### config.mk
export PLATFORM = asap7
export DESIGN_NAME = fan_pwm_driver
export DESIGN_NICKNAME = d
export VERILOG_FILES = /design/src/rtl/fan_pwm_driver.sv
export SDC_FILE = /design/constraint.sdc
export NUM_CORES = 1
export LEC_CHECK = 0
export ABC_AREA = 0
export BUFFER_PORTS_ARGS = -buffer_cell BUFx2_ASAP7_75t_R
export CAP_MARGIN = 20
export CORE_ASPECT_RATIO = 1.2
export CORE_UTILIZATION = 32
export CORNER = TC
export DETAILED_ROUTE_END_ITERATION = 10
export GPL_TIMING_DRIVEN = 0
export SLEW_MARGIN = 5
export SYNTH_ARGS = -nofsm -noshare
export SYNTH_HDL_FRONTEND = slang
export SYNTH_SLANG_ARGS = --single-unit
### constraint.sdc
# times in ps, capacitances in fF
create_clock -name clk -period 635 [get_ports clk]
set_clock_uncertainty 5 [all_clocks]
set_input_delay 0 -clock clk [delete_from_list [all_inputs] [get_ports clk]]
set_output_delay 0 -clock clk [all_outputs]
set_load 2 [all_outputs]
### src/rtl/fan_pwm_driver.sv
// rtl/fan_pwm_driver.sv - fan mode filter, duty ramp, PWM generator and tach stall monitor
module fan_pwm_driver #(
    parameter int PWM_PERIOD    = 16,
    parameter int MODE_HOLD     = 3,
    parameter int RAMP_DIV      = 4,
    parameter int STALL_TIMEOUT = 32
) (
    input  logic       clk,
    input  logic       rst_n,
    input  logic [2:0] fan_mode,
    input  logic       tach,
    output logic       pwm_out,
    output logic [4:0] duty,
    output logic [2:0] mode_ack,
    output logic       busy,
    output logic       stall
);
    localparam int PW = $clog2(PWM_PERIOD);
    localparam int HW = $clog2(MODE_HOLD);
    localparam int DW = $clog2(RAMP_DIV);
    localparam int SW = $clog2(STALL_TIMEOUT);

    typedef enum logic [2:0] {IDLE, RAMP_UP, RAMP_DOWN, RUN, STALL} state_t;

    state_t        state_q, state_d;
    logic [2:0]    cand_q, cand_d, mode_ack_q, mode_ack_d;
    logic [HW-1:0] hold_q, hold_d;
    logic [DW-1:0] div_q, div_d;
    logic [SW-1:0] stall_cnt_q, stall_cnt_d;
    logic [PW-1:0] pcnt_q, pcnt_d;
    logic [4:0]    cmp_q, cmp_d, duty_q, duty_d;
    logic          pwm_q, pwm_d, busy_q, busy_d, stall_q, stall_d;
    logic          tach_s1_q, tach_s1_d, tach_s2_q, tach_s2_d, tach_prev_q, tach_prev_d;
    logic          tach_rise;
    logic [4:0]    target;
    logic [4:0]    next_duty;
    logic          go_up;

    always_comb begin
        case (mode_ack_q)
            3'd0:    target = 5'd0;
            3'd1:    target = 5'd4;
            3'd2:    target = 5'd8;
            3'd3:    target = 5'd12;
            default: target = 5'd16;
        endcase
    end

    assign tach_rise = tach_s2_q & ~tach_prev_q;

    always_comb begin
        state_d     = state_q;
        cand_d      = cand_q;
        hold_d      = hold_q;
        mode_ack_d  = mode_ack_q;
        div_d       = div_q;
        stall_cnt_d = '0;
        duty_d      = duty_q;
        stall_d     = stall_q;
        next_duty   = duty_q;
        go_up       = target > duty_q;
        tach_s1_d   = tach;
        tach_s2_d   = tach_s1_q;
        tach_prev_d = tach_s2_q;

        // Candidate must be seen MODE_HOLD times in a row, counting the loading sample.
        if (fan_mode != cand_q) begin
            cand_d = fan_mode;
            hold_d = '0;
        end else begin
            if (hold_q != HW'(MODE_HOLD - 1)) hold_d = hold_q + 1'b1;
            if (hold_q == HW'(MODE_HOLD - 2) && cand_q != mode_ack_q) mode_ack_d = cand_q;
        end

        case (state_q)
            IDLE: begin
                duty_d = '0;
                if (target != 5'd0) begin
                    state_d = RAMP_UP;
                    div_d   = '0;
                end
            end
            RAMP_UP, RAMP_DOWN: begin
                if (target == duty_q) begin
                    state_d = (target == 5'd0) ? IDLE : RUN;
                end else if ((state_q == RAMP_UP) != go_up) begin
                    state_d = go_up ? RAMP_UP : RAMP_DOWN;
                    div_d   = '0;
                end else if (div_q == DW'(RAMP_DIV - 1)) begin
                    div_d     = '0;
                    next_duty = go_up ? duty_q + 1'b1 : duty_q - 1'b1;
                    duty_d    = next_duty;
                    if (next_duty == target) state_d = (target == 5'd0) ? IDLE : RUN;
                end else begin
                    div_d = div_q + 1'b1;
                end
            end
            RUN: begin
                if (target > duty_q) begin
                    state_d = RAMP_UP;
                    div_d   = '0;
                end else if (target < duty_q) begin
                    state_d = RAMP_DOWN;
                    div_d   = '0;
                end else if (!tach_rise && stall_cnt_q == SW'(STALL_TIMEOUT - 1)) begin
                    state_d = STALL;
                    duty_d  = '0;
                    stall_d = 1'b1;
                end else begin
                    stall_cnt_d = tach_rise ? '0 : stall_cnt_q + 1'b1;
                end
            end
            STALL: begin
                duty_d = '0;
                if (mode_ack_q == 3'd0) begin
                    state_d = IDLE;
                    stall_d = 1'b0;
                end
            end
            default: state_d = IDLE;
        endcase

        busy_d = (state_d == RAMP_UP) || (state_d == RAMP_DOWN);

        // Compare value only follows duty at the period boundary.
        pcnt_d = (pcnt_q == PW'(PWM_PERIOD - 1)) ? '0 : pcnt_q + 1'b1;
        cmp_d  = (pcnt_q == PW'(PWM_PERIOD - 1)) ? duty_q : cmp_q;
        pwm_d  = !stall_q && (5'(pcnt_d) < cmp_d);
    end

    always_ff @(posedge clk or negedge rst_n) begin
        if (!rst_n) begin
            state_q     <= IDLE;
            cand_q      <= '0;
            hold_q      <= '0;
            mode_ack_q  <= '0;
            div_q       <= '0;
            stall_cnt_q <= '0;
            pcnt_q      <= '0;
            cmp_q       <= '0;
            duty_q      <= '0;
            pwm_q       <= 1'b0;
            busy_q      <= 1'b0;
            stall_q     <= 1'b0;
            tach_s1_q   <= 1'b0;
            tach_s2_q   <= 1'b0;
            tach_prev_q <= 1'b0;
        end else begin
            state_q     <= state_d;
            cand_q      <= cand_d;
            hold_q      <= hold_d;
            mode_ack_q  <= mode_ack_d;
            div_q       <= div_d;
            stall_cnt_q <= stall_cnt_d;
            pcnt_q      <= pcnt_d;
            cmp_q       <= cmp_d;
            duty_q      <= duty_d;
            pwm_q       <= pwm_d;
            busy_q      <= busy_d;
            stall_q     <= stall_d;
            tach_s1_q   <= tach_s1_d;
            tach_s2_q   <= tach_s2_d;
            tach_prev_q <= tach_prev_d;
        end
    end

    assign pwm_out  = pwm_q;
    assign duty     = duty_q;
    assign mode_ack = mode_ack_q;
    assign busy     = busy_q;
    assign stall    = stall_q;
endmodule

; After elaboration in Yosys (flattened, before gate mapping)
; Cells that the tools add are included.
[classes]
addsub = 6
n_mul = 0
div_mod_pow = 0
n_lt_le_gt_ge = 3
eq_ne = 28
shift = 0
n_mux = 42
bitwise = 3
reduce_logical = 20
[ops]
columns = op, n
row1 = $mux W5, 13
row2 = $mux W3, 9
row3 = $mux W2, 10
row4 = $pmux W5 S4, 1
row5 = $ne A2 B2 Y1 const B, 9
row6 = $eq A3 B2 Y1 const B, 5
row7 = $pmux W5 S3, 1
row8 = $pmux W3 S4, 1
row9 = $add A5 B1 Y5 const B, 2
row10 = $eq A5 B5 Y1, 2
row11 = $eq A3 B1 Y1 const B, 3
row12 = $reduce_and A7 Y1, 1
row13 = $logic_not A3 Y1, 2
row14 = $ne A3 B3 Y1, 2
row15 = $pmux W2 S3, 1
row16 = $reduce_bool A3 Y1, 2
row17 = $eq A5 B5 Y1 const B, 1
row18 = $gt A5 B5 Y1, 1
row19 = $logic_not A5 Y1, 1
row20 = $lt A4 B5 Y1, 1
row21 = $lt A5 B5 Y1, 1
row22 = $reduce_and A5 Y1, 1
row23 = $reduce_bool A5 Y1, 1
row24 = $sub A5 B1 Y5 const B, 1
row25 = 20 further kinds, 30
[totals]
reg_bits = 38
latch_bits = 0
ramBits = 0
romBits = 0
inputBits = 6
out_inout_bits = 11
wordCells = 117
memories = 0

; Depth between registers and ports, before layout
; Gate-level depths: netlist of run 1.
[logic_depth]
word_depth = 12
depth_mapped = 15
depth_no_buf = 13

; Worst setup path before layout of run 1
; Ideal clock, no wire load.
[synth_timing]
kind = reg2reg
from = register mode_ack_q[0] (netlist: mode_ack[0])
to = register busy_q (netlist: busy)
setup_ps = 25.5
t_arrival_ps = 421.7
path_slack_ps = 182.9
path_stages_with_launch = 14
period_less_slack_ps = 452.1
cell_sequence = DFFASRHQNx1 > INVx2 > AO221x2 > AND2x4 > INVx5 > FAx1 > AO21x1 > NAND2x1 > AO32x1 > XNOR2x2 > AND3x1 > AND3x1 > AOI211x1 > XOR2x1
[synth_between]
elab_chain_cells = 12
elab_cells_between_ends = 27
classes_between = order compare (2) / eq/ne (8) / mux (13) / reduce/logical (4)
[synth_rtl]
columns = element, line_no
row1 = start: declaration, 26  ; logic [2:0] cand_q, cand_d, mode_ack_q, mode_ack_d;
row2 = start signal: assignment, 152  ; mode_ack_q <= mode_ack_d;
row3 = $eq A3 B2 Y1 (tied with other cells), 40  ; case (mode_ack_q)
row4 = $pmux W5 S4, 40
row5 = $gt A5 B5 Y1, "61, 99"
row6 = $mux W5, 91  ; next_duty = go_up ? duty_q + 1'b1 : duty_q - 1'b1;
row7 = $eq A5 B5 Y1, 93  ; if (next_duty == target) state_d = (target == 5'd0) ? IDLE : RUN;
row8 = $mux W3, 93
row9 = $mux W3, 89  ; end else if (div_q == DW'(RAMP_DIV - 1)) begin
row10 = $mux W3, 86  ; end else if ((state_q == RAMP_UP) != go_up) begin
row11 = $mux W3, 84  ; if (target == duty_q) begin
row12 = $pmux W3 S4 *, 75  ; case (state_q)
row13 = named net state_d[1], 25  ; state_t state_q, state_d;
row14 = $eq A3 B1 Y1 or $eq A3 B2 Y1 (tied branches), 123  ; busy_d = (state_d == RAMP_UP) || (state_d == RAMP_DOWN);
row15 = $logic_or A1 B1 Y1 *, 123
row16 = named net busy_d, 32  ; logic pwm_q, pwm_d, busy_q, busy_d, stall_q, stall_d;
row17 = end signal: assignment, 159  ; busy_q <= busy_d;
row18 = end: declaration, 32
; Mark *: on every way through the listed nets, which the timed path passes. The rest lies on a longest branch.
; A chain may end at the register's enable or synchronous reset.

; Final worst setup path of run 1
; Ends and elaborated chain as after synthesis.

==> flow_metrics.env, run 1 <==
export IMPL_via_per_inst=5.74
export IMPL_drcViolationCount=0
export IMPL_power_frac_comb=0.645
export IMPL_layout_drive_gt1_share=0.401
export IMPL_dr_pass1_iters=4
export IMPL_syn_inst=235
export IMPL_p_sw_w=0.000167
export IMPL_chipHeight_microns=13.3
export IMPL_peakVddDrop_v=0.00199
export IMPL_fin_crit_ps=481
export IMPL_worst_ep_required_time_ps=681
export IMPL_yosysTopAreaCell="DFFASRHQNx1"
export IMPL_r2r_start="mode_ack[0]"
export IMPL_cts_tree="done"
export IMPL_slowest_delay_ps=83
export IMPL_insertion_delay_ps=56
export IMPL_crit_path_end_kind="register"
export IMPL_hold_start="tach"
export IMPL_hp_class="in -> reg"
export IMPL_core_area_sq_um=104
export IMPL_async_reset_ff_frac=1.00
export IMPL_swShare=0.417
export IMPL_finalMaxSlewViolations=0
export IMPL_cts_sinks=38
export IMPL_numCtsBuffers=5
export IMPL_grt_pass1_wl_microns=988
export IMPL_final_util=0.399
export IMPL_wl_per_cell_microns=1.49
export IMPL_cp_max_fo=8
export IMPL_maxCapViolCount=0
export IMPL_antenna_cells=0
export IMPL_port_buffers=16
export IMPL_synthFlopType="DFFASRHQNx1"
export IMPL_setup_ws_ps=154
export IMPL_cp_start_kind="register"
export IMPL_netlist_top_cells_area="DFFASRHQNx1, OA21x2, AO21x1"
export IMPL_track_usage=0.0484
export IMPL_status="finished, final reports clean"
export IMPL_drt_iter0_markers=47
export IMPL_power_frac_seq=0.227
export IMPL_p_leak_nw=27.7
export IMPL_ys_warn_count=1
export IMPL_num_io_pins=17
export IMPL_grt_max_degree=39
export IMPL_postRouteAntennaNets=0
export IMPL_post_route_period_util=0.758
export IMPL_cp_common_cell="AND3x1"
export IMPL_n_fill_cell=512
export IMPL_die_w_microns=11.4
export IMPL_dp_worst_setup_slack_ps=157
export IMPL_rsz0062_at_grt="false"
export IMPL_rows=41
export IMPL_synth_avg_cell_area_sq_um=0.145
export IMPL_wirelength_microns=589
export IMPL_synth_cell_type_count=43
export IMPL_pwr_share_clk=0.129
export IMPL_dieArea_sq_um=152
export IMPL_final_cell_mix="BUFx2, DFFASRHQNx1, TIEHIx1, INVx1, OA21x2"
export IMPL_grt_pass1_vias=2185
export IMPL_overflow=0
export IMPL_gp_congestion=0.570
export IMPL_startpoint="mode_ack[0]"
export IMPL_h_tree_depth=2
export IMPL_setup_tns_final_ps=0
export IMPL_clk_pin_slew_worst_paths_ps=24
export IMPL_tightest_slew_ps=174
export IMPL_dp_cells=370
export IMPL_cts_root_buf="BUFx4"
export IMPL_fin_nets=318
export IMPL_start_util=0.329
export IMPL_ys_ff_latch=38
export IMPL_fmax_mhz=2080
export IMPL_hpwlAfterDp_microns=438
export IMPL_synth_top_area_share=0.421
export IMPL_setup_viol=0
export IMPL_cp_data_arrival_time_ps=528
export IMPL_critPathKind="reg -> reg"
export IMPL_finalHoldViolations=0
export IMPL_synthToLayoutAreaGrowth_pct=21.4
export IMPL_cp_slowest_cell="DFFASRHQNx1"
export IMPL_clockBufferDepth=2
export IMPL_path_cells="INVx2 > AO221x2 > AND2x4 > INVx5 > FAx1 > AO21x1 > NAND2x1 > AO32x1 > XNOR2x2 > AND3x1 > AND3x1 > AOI211x1 > XOR2x1"
export IMPL_power_density_nw_per_um2=9660
export IMPL_ys_seq_area_frac=0.421
export IMPL_syn_area_sq_um=34.2
export IMPL_p_int_w=0.000234
export IMPL_layoutNonFillerInstCount=394
export IMPL_slew_headroom=0.456
export IMPL_via_count=2262
[timing repair]
item,CTS,global route
hold buffers,16,0
setup buffers,0,0
gates resized for setup,0,0
hold endpoints to repair,43,0
[critical path, delay by kind of cell, from the launching register on]
family                   cells  cell delay, ps
XOR/XNOR                     2              65
adder cells (fa/ha/maj)      1              52
AND/OR/NAND/NOR              4              99
buffers and inverters        2              38
flip-flops                   1              83
AO/OA/AOI/OAI                4             132
[sequential cells by signal (all words and copies together), names as in the netlist]
| name | count |
|---|---|
| mode_ack | 3 |
| tach_s1_q | 1 |
| cand_q | 3 |
| stall_cnt_q | 5 |
| hold_q | 2 |
| duty | 5 |
| tach_prev_q | 1 |
| div_q | 2 |
| tach_prev_d | 1 |
| pwm_out | 1 |
| cmp_q | 5 |
| busy | 1 |
| state_q | 3 |
| pcnt_q | 4 |
| stall | 1 |
[cells in the mapped netlist, types with 2 or more instances]
library cell and instances:
OA31x2 2, AO32x1 4, OR2x2 7, OA211x2 4
BUFx2 6, DFFASRHQNx1 38, INVx1 20, OR3x1 11
NOR2x1 16, INVx2 4, XNOR2x2 4, INVx5 2
OA21x2 18, OAI21x1 5, AND3x1 12, XOR2x2 9
NAND2x1 15, AO21x1 17, BUFx3 4, AND2x2 14
[final cells by class]
class / instances / area, sq um / area share
multi-input cells: 158 / 17.2 / 0.415
well taps: 82 / 2.39 / 0.0576
clock inverters: 1 / 0.0875 / 0.00211
clock buffers: 7 / 0.889 / 0.0214
inverters: 26 / 1.31 / 0.0316
tie cells: 38 / 1.66 / 0.0400
repair buffers: 32 / 2.33 / 0.0562
flip-flops and latches: 38 / 14.4 / 0.347
plain buffers: 12 / 1.20 / 0.0288
[power by group through the flow]
stage,clock [W],sequential (W),combinational (W)
floorplan,0,0.0000909,0.000226
global placement,0,0.0000925,0.000256
detailed placement,0,0.0000927,0.000257
CTS,0.0000524,0.0000909,0.000259
global route,0.0000546,0.0000919,0.000272
finish,0.0000516,0.0000909,0.000258
[metrics by stage]
stage	power (W)	instance area, sq um	hold slack [ps]
finish	0.000401	41.5	6.21
floorplan	0.000317	35.8	-26.2
CTS	0.000403	41.5	4.37
global placement	0.000349	39.4	0.519
global route	0.000418	41.5	4.03
detailed placement	0.000350	39.4	1.20
[final timing paths]
| path | end | slack, ps | depth (start not counted) |
|---|---|---|---|
| max in group asynchronous | mode_ack[2] | 574 | 4 |
| min in group asynchronous | stall_cnt_q[2] | 8 | 4 |
| max | busy | 154 | 13 |
| max reg2reg | busy | 154 | 13 |
| min reg2reg | tach_prev_d | 40 | 1 |
| min | tach_s1_q | 6 | 5 |
[kinds of logic after synthesis]
| kind of cell | share of synthesized area |
|---|---|
| compound gates | 0.209 |
| simple gates | 0.214 |
| other cells | 0.00128 |
| xor+xnor | 0.0712 |
| fa+ha+maj | 0.00981 |
| buf+inv | 0.0733 |
| flops | 0.421 |
[routing by layer]
metal	vias to the layer above	global-route usage	share of wire	wire (microns)
M1	895	-	-	-
M2	1274	0.0929	0.36	212
M3	80	0.112	0.55	326
M4	13	0.0168	0.066	39
M5	0	0.0121	0.019	11
M6	0	0	0	0
M7	-	0	0	0
(Power assumes the default switching activity.)
==> run 2: changes to the inputs <==
==> constraint.sdc (replaced) <==
# times in ps, capacitances in fF
create_clock -name clk -period 490 [get_ports clk]
set_clock_uncertainty 5 [all_clocks]
set_input_delay 0 -clock clk [delete_from_list [all_inputs] [get_ports clk]]
set_output_delay 0 -clock clk [all_outputs]
set_load 2 [all_outputs]
==> run 2 against run 1 <==
Compared with the run above: core utilization rose by 0.17 points; fmax increased by 2.8%; flip-flop and latch count stayed put; non-clock buffer count is 2 higher; clock power up 30%; combinational power grew 31%; critical path type unchanged.
==> flow_metrics.env, run 2 (synthesized netlist as in run 1, its figures left out) <==
export IMPL_final_util=0.401
export IMPL_h_tree_depth=2
export IMPL_finalHoldViolations=0
export IMPL_rows=41
export IMPL_crit_path_end_kind="register"
export IMPL_setup_tns_final_ps=0
export IMPL_wl_m2_microns=214
export IMPL_fin_crit_ps=468
export IMPL_post_route_period_util=0.956
export IMPL_clk_pin_slew_worst_paths_ps=24
export IMPL_fmax_mhz=2140
export IMPL_overflow=0
export IMPL_r2r_end="busy"
export IMPL_cts_resized=0
export IMPL_start_util=0.329
export IMPL_cp_data_arrival_time_ps=514
export IMPL_die_w_microns=11.4
export IMPL_r2r_start="mode_ack[0]"
export IMPL_tightest_slew_ps=172
export IMPL_cts_root_buf="BUFx4"
export IMPL_hp_class="in -> reg"
export IMPL_cp_max_fo=8
export IMPL_setup_viol=0
export IMPL_cts_sinks=38
export IMPL_crit_family="compound AO/OA/AOI/OAI gates"
export IMPL_grt_pass1_wl_microns=988
export IMPL_status="finished, final reports clean"
export IMPL_dr_pass1_iters=3
export IMPL_slowest_delay_ps=83
export IMPL_min_to="tach_s1_q"
export IMPL_slew_headroom=0.464
export IMPL_finalMaxSlewViolations=0
export IMPL_cts_tree="done"
export IMPL_via_per_inst=5.67
export IMPL_synthToLayoutAreaGrowth_pct=21.9
export IMPL_grt_max_degree=39
export IMPL_antenna_cells=0
export IMPL_worst_ep_required_time_ps=536
export IMPL_core_area_sq_um=104
export IMPL_setup_ws_ps=21.7
export IMPL_cp_common_cell="AND3x1"
export IMPL_clockBufferDepth=2
export IMPL_holdPathStages=5
export IMPL_cp_start_kind="register"
export IMPL_postRouteAntennaNets=0
export IMPL_critPathKind="reg -> reg"
export IMPL_via_count=2245
export IMPL_wl_m4_microns=38
export IMPL_wirelength_microns=585
export IMPL_maxCapViolCount=0
export IMPL_dieArea_sq_um=152
export IMPL_worst_path_buf_inv=3
export IMPL_dr_wl_m3_microns=321
export IMPL_hold_start="tach"
export IMPL_wl_per_cell_microns=1.48
export IMPL_drt_iter0_markers=38
export IMPL_cp_slowest_cell="DFFASRHQNx1"
export IMPL_final_cell_mix="BUFx2, DFFASRHQNx1, TIEHIx1, INVx1, OA21x2"
export IMPL_hpwlAfterDp_microns=438
export IMPL_gp_congestion=0.570
export IMPL_insertion_delay_ps=57
export IMPL_p_leak_nw=28.0
export IMPL_port_buffers=16
export IMPL_layout_drive_gt1_share=0.404
export IMPL_grt_pass1_vias=2185
export IMPL_path_cells="INVx2 > AO221x2 > AND2x4 > INVx5 > FAx1 > BUFx3 > AO21x1 > NAND2x1 > AO32x1 > XNOR2x2 > AND3x1 > AND3x1 > AOI211x1 > XOR2x1"
export IMPL_track_usage=0.0484
export IMPL_fin_nets=320
export IMPL_num_io_pins=17
export IMPL_whs_ps=6.02
export IMPL_peakVddDrop_v=0.00257
export IMPL_power_density_nw_per_um2=12600
export IMPL_numCtsBuffers=5
export IMPL_dp_worst_setup_slack_ps=12.2
export IMPL_r2r_cells=14
export IMPL_rsz0062_at_grt="false"
export IMPL_chipHeight_microns=13.3
export IMPL_drcViolationCount=0
export IMPL_rrSetupSlack_ps=22
[run 2: final cells by class]
type                    instances  area [sq um]
plain buffers                  12          1.20
clock buffers                   7         0.889
clock inverters                 1        0.0875
fillers                       513          62.3
inverters                      26          1.31
multi-input cells             158          17.2
flip-flops and latches         38          14.4
well taps                      82          2.39
tie cells                      38          1.66
repair buffers                 34          2.51
[run 2: what timing repair did]
action | in CTS | in global routing
setup buffers | 0 | 2
endpoints found under the setup margin | 0 | 1
hold endpoints to repair | 43 | 0
hold buffers | 16 | 0
[run 2: routing by layer]
metal / GRT usage / vias to the layer above / share of wire
M7: 0 / - / 0
M6: 0 / 0 / 0
M5: 0.0121 / 0 / 0.019
M4: 0.0168 / 13 / 0.065
M3: 0.112 / 84 / 0.55
M2: 0.0929 / 1249 / 0.37
M1: - / 899 / -
[run 2: worst max path at each step]
stage | startpoint | endpoint | slack (ps) | depth (start not counted)
after floorplan | mode_ack[0] | busy | 38 | 13
after global placement | mode_ack[0] | busy | 13 | 13
final | mode_ack[0] | busy | 22 | 14
after CTS | mode_ack[0] | busy | 10 | 13
after global routing | mode_ack[1] | busy | 3 | 14
after detailed placement | mode_ack[0] | busy | 12 | 13
[run 2: where the power goes]
group	internal [W]	switching, W	total, W
Clock	0.0000348	0.0000322	0.0000670
Combinational	0.000171	0.000168	0.000339
Sequential	0.000101	0.0000169	0.000118
Total	0.000306	0.000217	0.000524
[run 2: worst min-delay path: stages]
cell and delay [ps]:
BUFx2 15, BUFx2 17, BUFx2 17, BUFx2 17
BUFx2 17
[run 2: per-stage QoR]
step                power, W  cells  cell area [sq um]
floorplan           0.000411    272               35.8
global placement    0.000452    370               39.4
detailed placement  0.000453    370               39.4
CTS                 0.000522    394               41.5
global route        0.000547    396               41.7
finish              0.000524    396               41.7
==> run 3: changes to the inputs <==
--- a/config.mk
+++ b/config.mk
@@ -6,13 +6,14 @@
 export NUM_CORES = 1
 export LEC_CHECK = 0
 export ABC_AREA = 0
-export BUFFER_PORTS_ARGS = -buffer_cell BUFx2_ASAP7_75t_R
 export CAP_MARGIN = 20
 export CORE_ASPECT_RATIO = 1.2
 export CORE_UTILIZATION = 32
 export CORNER = TC
 export DETAILED_ROUTE_END_ITERATION = 10
+export DONT_BUFFER_PORTS = 1
 export GPL_TIMING_DRIVEN = 0
+export PLACE_DENSITY = 0.55
 export SLEW_MARGIN = 5
 export SYNTH_ARGS = -nofsm -noshare
 export SYNTH_HDL_FRONTEND = slang
==> run 3 against run 2 <==
Compared with the run above: largest cell class unchanged; first-iteration DRC count is 45% higher; fmax is 1.2% lower; flip-flop and latch count stayed put; critical path depth is 1 higher.
==> flow_metrics.env, run 3 (synthesized netlist as in run 1, its figures left out) <==
export IMPL_track_usage=0.0500
export IMPL_wirelength_microns=601
export IMPL_whs_ps=4.15
export IMPL_fin_crit_ps=474
export IMPL_power_w=0.000518
export IMPL_grt_max_degree=39
export IMPL_postRouteAntennaNets=0
export IMPL_cp_data_arrival_time_ps=518
export IMPL_grt_pass1_vias=2195
export IMPL_worst_ep_required_time_ps=535
export IMPL_slew_headroom=0.471
export IMPL_maxCapViolCount=0
export IMPL_dieArea_sq_um=152
export IMPL_status="finished, final reports clean"
export IMPL_cts_root_buf="BUFx4"
export IMPL_cts_tree="done"
export IMPL_tightest_slew_ps=169
export IMPL_antenna_cells=0
export IMPL_cp_start_kind="register"
export IMPL_place_area_sq_um=38.2
export IMPL_rows=41
export IMPL_gp_congestion=0.551
export IMPL_crit_path_end_kind="register"
export IMPL_wl_per_cell_microns=1.55
export IMPL_min_to="tach_s1_q"
export IMPL_cts_sinks=38
export IMPL_setup_tns_final_ps=0
export IMPL_clockBufferDepth=2
export IMPL_dr_pass1_iters=3
export IMPL_peakVddDrop_v=0.00226
export IMPL_r2r_cells=15
export IMPL_fin_nets=312
export IMPL_final_area_sq_um=41.1
export IMPL_post_route_period_util=0.967
export IMPL_r2r_start="mode_ack[2]"
export IMPL_power_density_nw_per_um2=12600
export IMPL_via_count=2236
export IMPL_start_util=0.329
export IMPL_insertion_delay_ps=56
export IMPL_clk_pin_slew_worst_paths_ps=25
export IMPL_p_leak_nw=27.3
export IMPL_cts_resized=0
export IMPL_drt_iter0_markers=55
export IMPL_critPathKind="reg -> reg"
export IMPL_overflow=0
export IMPL_holdPathStages=5
export IMPL_layout_drive_gt1_share=0.389
export IMPL_chipHeight_microns=13.3
export IMPL_die_w_microns=11.4
export IMPL_final_cell_mix="DFFASRHQNx1, TIEHIx1, BUFx2, INVx1, OA21x2"
export IMPL_num_io_pins=17
export IMPL_cp_max_fo=10
export IMPL_drcViolationCount=0
export IMPL_r2r_end="busy"
export IMPL_setup_viol=0
export IMPL_synthToLayoutAreaGrowth_pct=20.3
export IMPL_rrSetupSlack_ps=16
export IMPL_finalHoldViolations=0
export IMPL_grt_pass1_wl_microns=1000
export IMPL_port_buffers=0
export IMPL_hpwlAfterDp_microns=451
export IMPL_rsz0062_at_grt="false"
export IMPL_hp_class="in -> reg"
export IMPL_fmax_mhz=2110
export IMPL_core_area_sq_um=104
export IMPL_numCtsBuffers=5
export IMPL_hold_start="tach"
export IMPL_finalMaxSlewViolations=0
export IMPL_h_tree_depth=2
export IMPL_via_per_inst=5.76
[run 3: area by class of cell]
class	instances	area (sq um)
Clock buffer	7	0.889
Multi-Input combinational cell	158	17.2
Tap cell	82	2.39
Fill cell	542	62.9
Buffer	12	1.20
Tie cell	38	1.66
Clock inverter	1	0.0875
Inverter	26	1.31
Timing Repair Buffer	26	1.95
Sequential cell	38	14.4
[run 3: per-layer routing]
layer | wire, microns | vias up | global-route usage
M1 | - | 884 | -
M2 | 224 | 1288 | 0.0968
M3 | 327 | 51 | 0.113
M4 | 33 | 13 | 0.0186
M5 | 16 | 0 | 0.0140
M6 | 0 | 0 | 0
M7 | 0 | - | 0
[run 3: repair_timing]
action / 4_1_cts / 5_1_grt
hold buffers: 22 / 0
endpoints found under the hold margin: 44 / 0
setup endpoints to repair: 1 / 1
setup buffers: 1 / 3
[run 3: worst max-delay path, stage by stage (launching register included)]
cell         delay (ps)
DFFASRHQNx1          64
BUFx6f               27
INVx5                10
BUFx12f              18
OA31x2               36
AND2x4               30
INVx5                10
FAx1                 42
AO21x1               32
NAND2x1              10
AO32x1               37
XNOR2x2              33
AND3x1               31
AND3x1               28
AOI211x1             17
XOR2x1               32
[run 3: worst max path at each step]
| stage | from | endpoint | slack [ps] | cells past startpoint |
|---|---|---|---|---|
| 5_1_grt | mode_ack[2] | busy | 2 | 15 |
| 3_5_place_dp | mode_ack[0] | busy | 0.8 | 13 |
| 6_report | mode_ack[2] | busy | 16 | 15 |
| 3_3_place_gp | mode_ack[0] | busy | 6 | 13 |
| 4_1_cts | mode_ack[0] | busy | 11 | 13 |
| 2_1_floorplan | mode_ack[0] | busy | 38 | 13 |
[run 3: stage by stage]
step	std cells	util	setup WS (ps)
2_1_floorplan	272	-	37.9
3_3_place_gp	354	0.367	5.81
3_5_place_dp	354	0.367	0.835
4_1_cts	385	0.393	10.9
5_1_grt	388	0.395	2.03
6_report	388	0.395	16.3
[run 3: report_power, final]
group	switching (W)	total (W)	internal (W)
Combinational	0.000169	0.000334	0.000165
Sequential	0.0000161	0.000117	0.000101
Clock	0.0000319	0.0000667	0.0000348
Total	0.000217	0.000518	0.000301
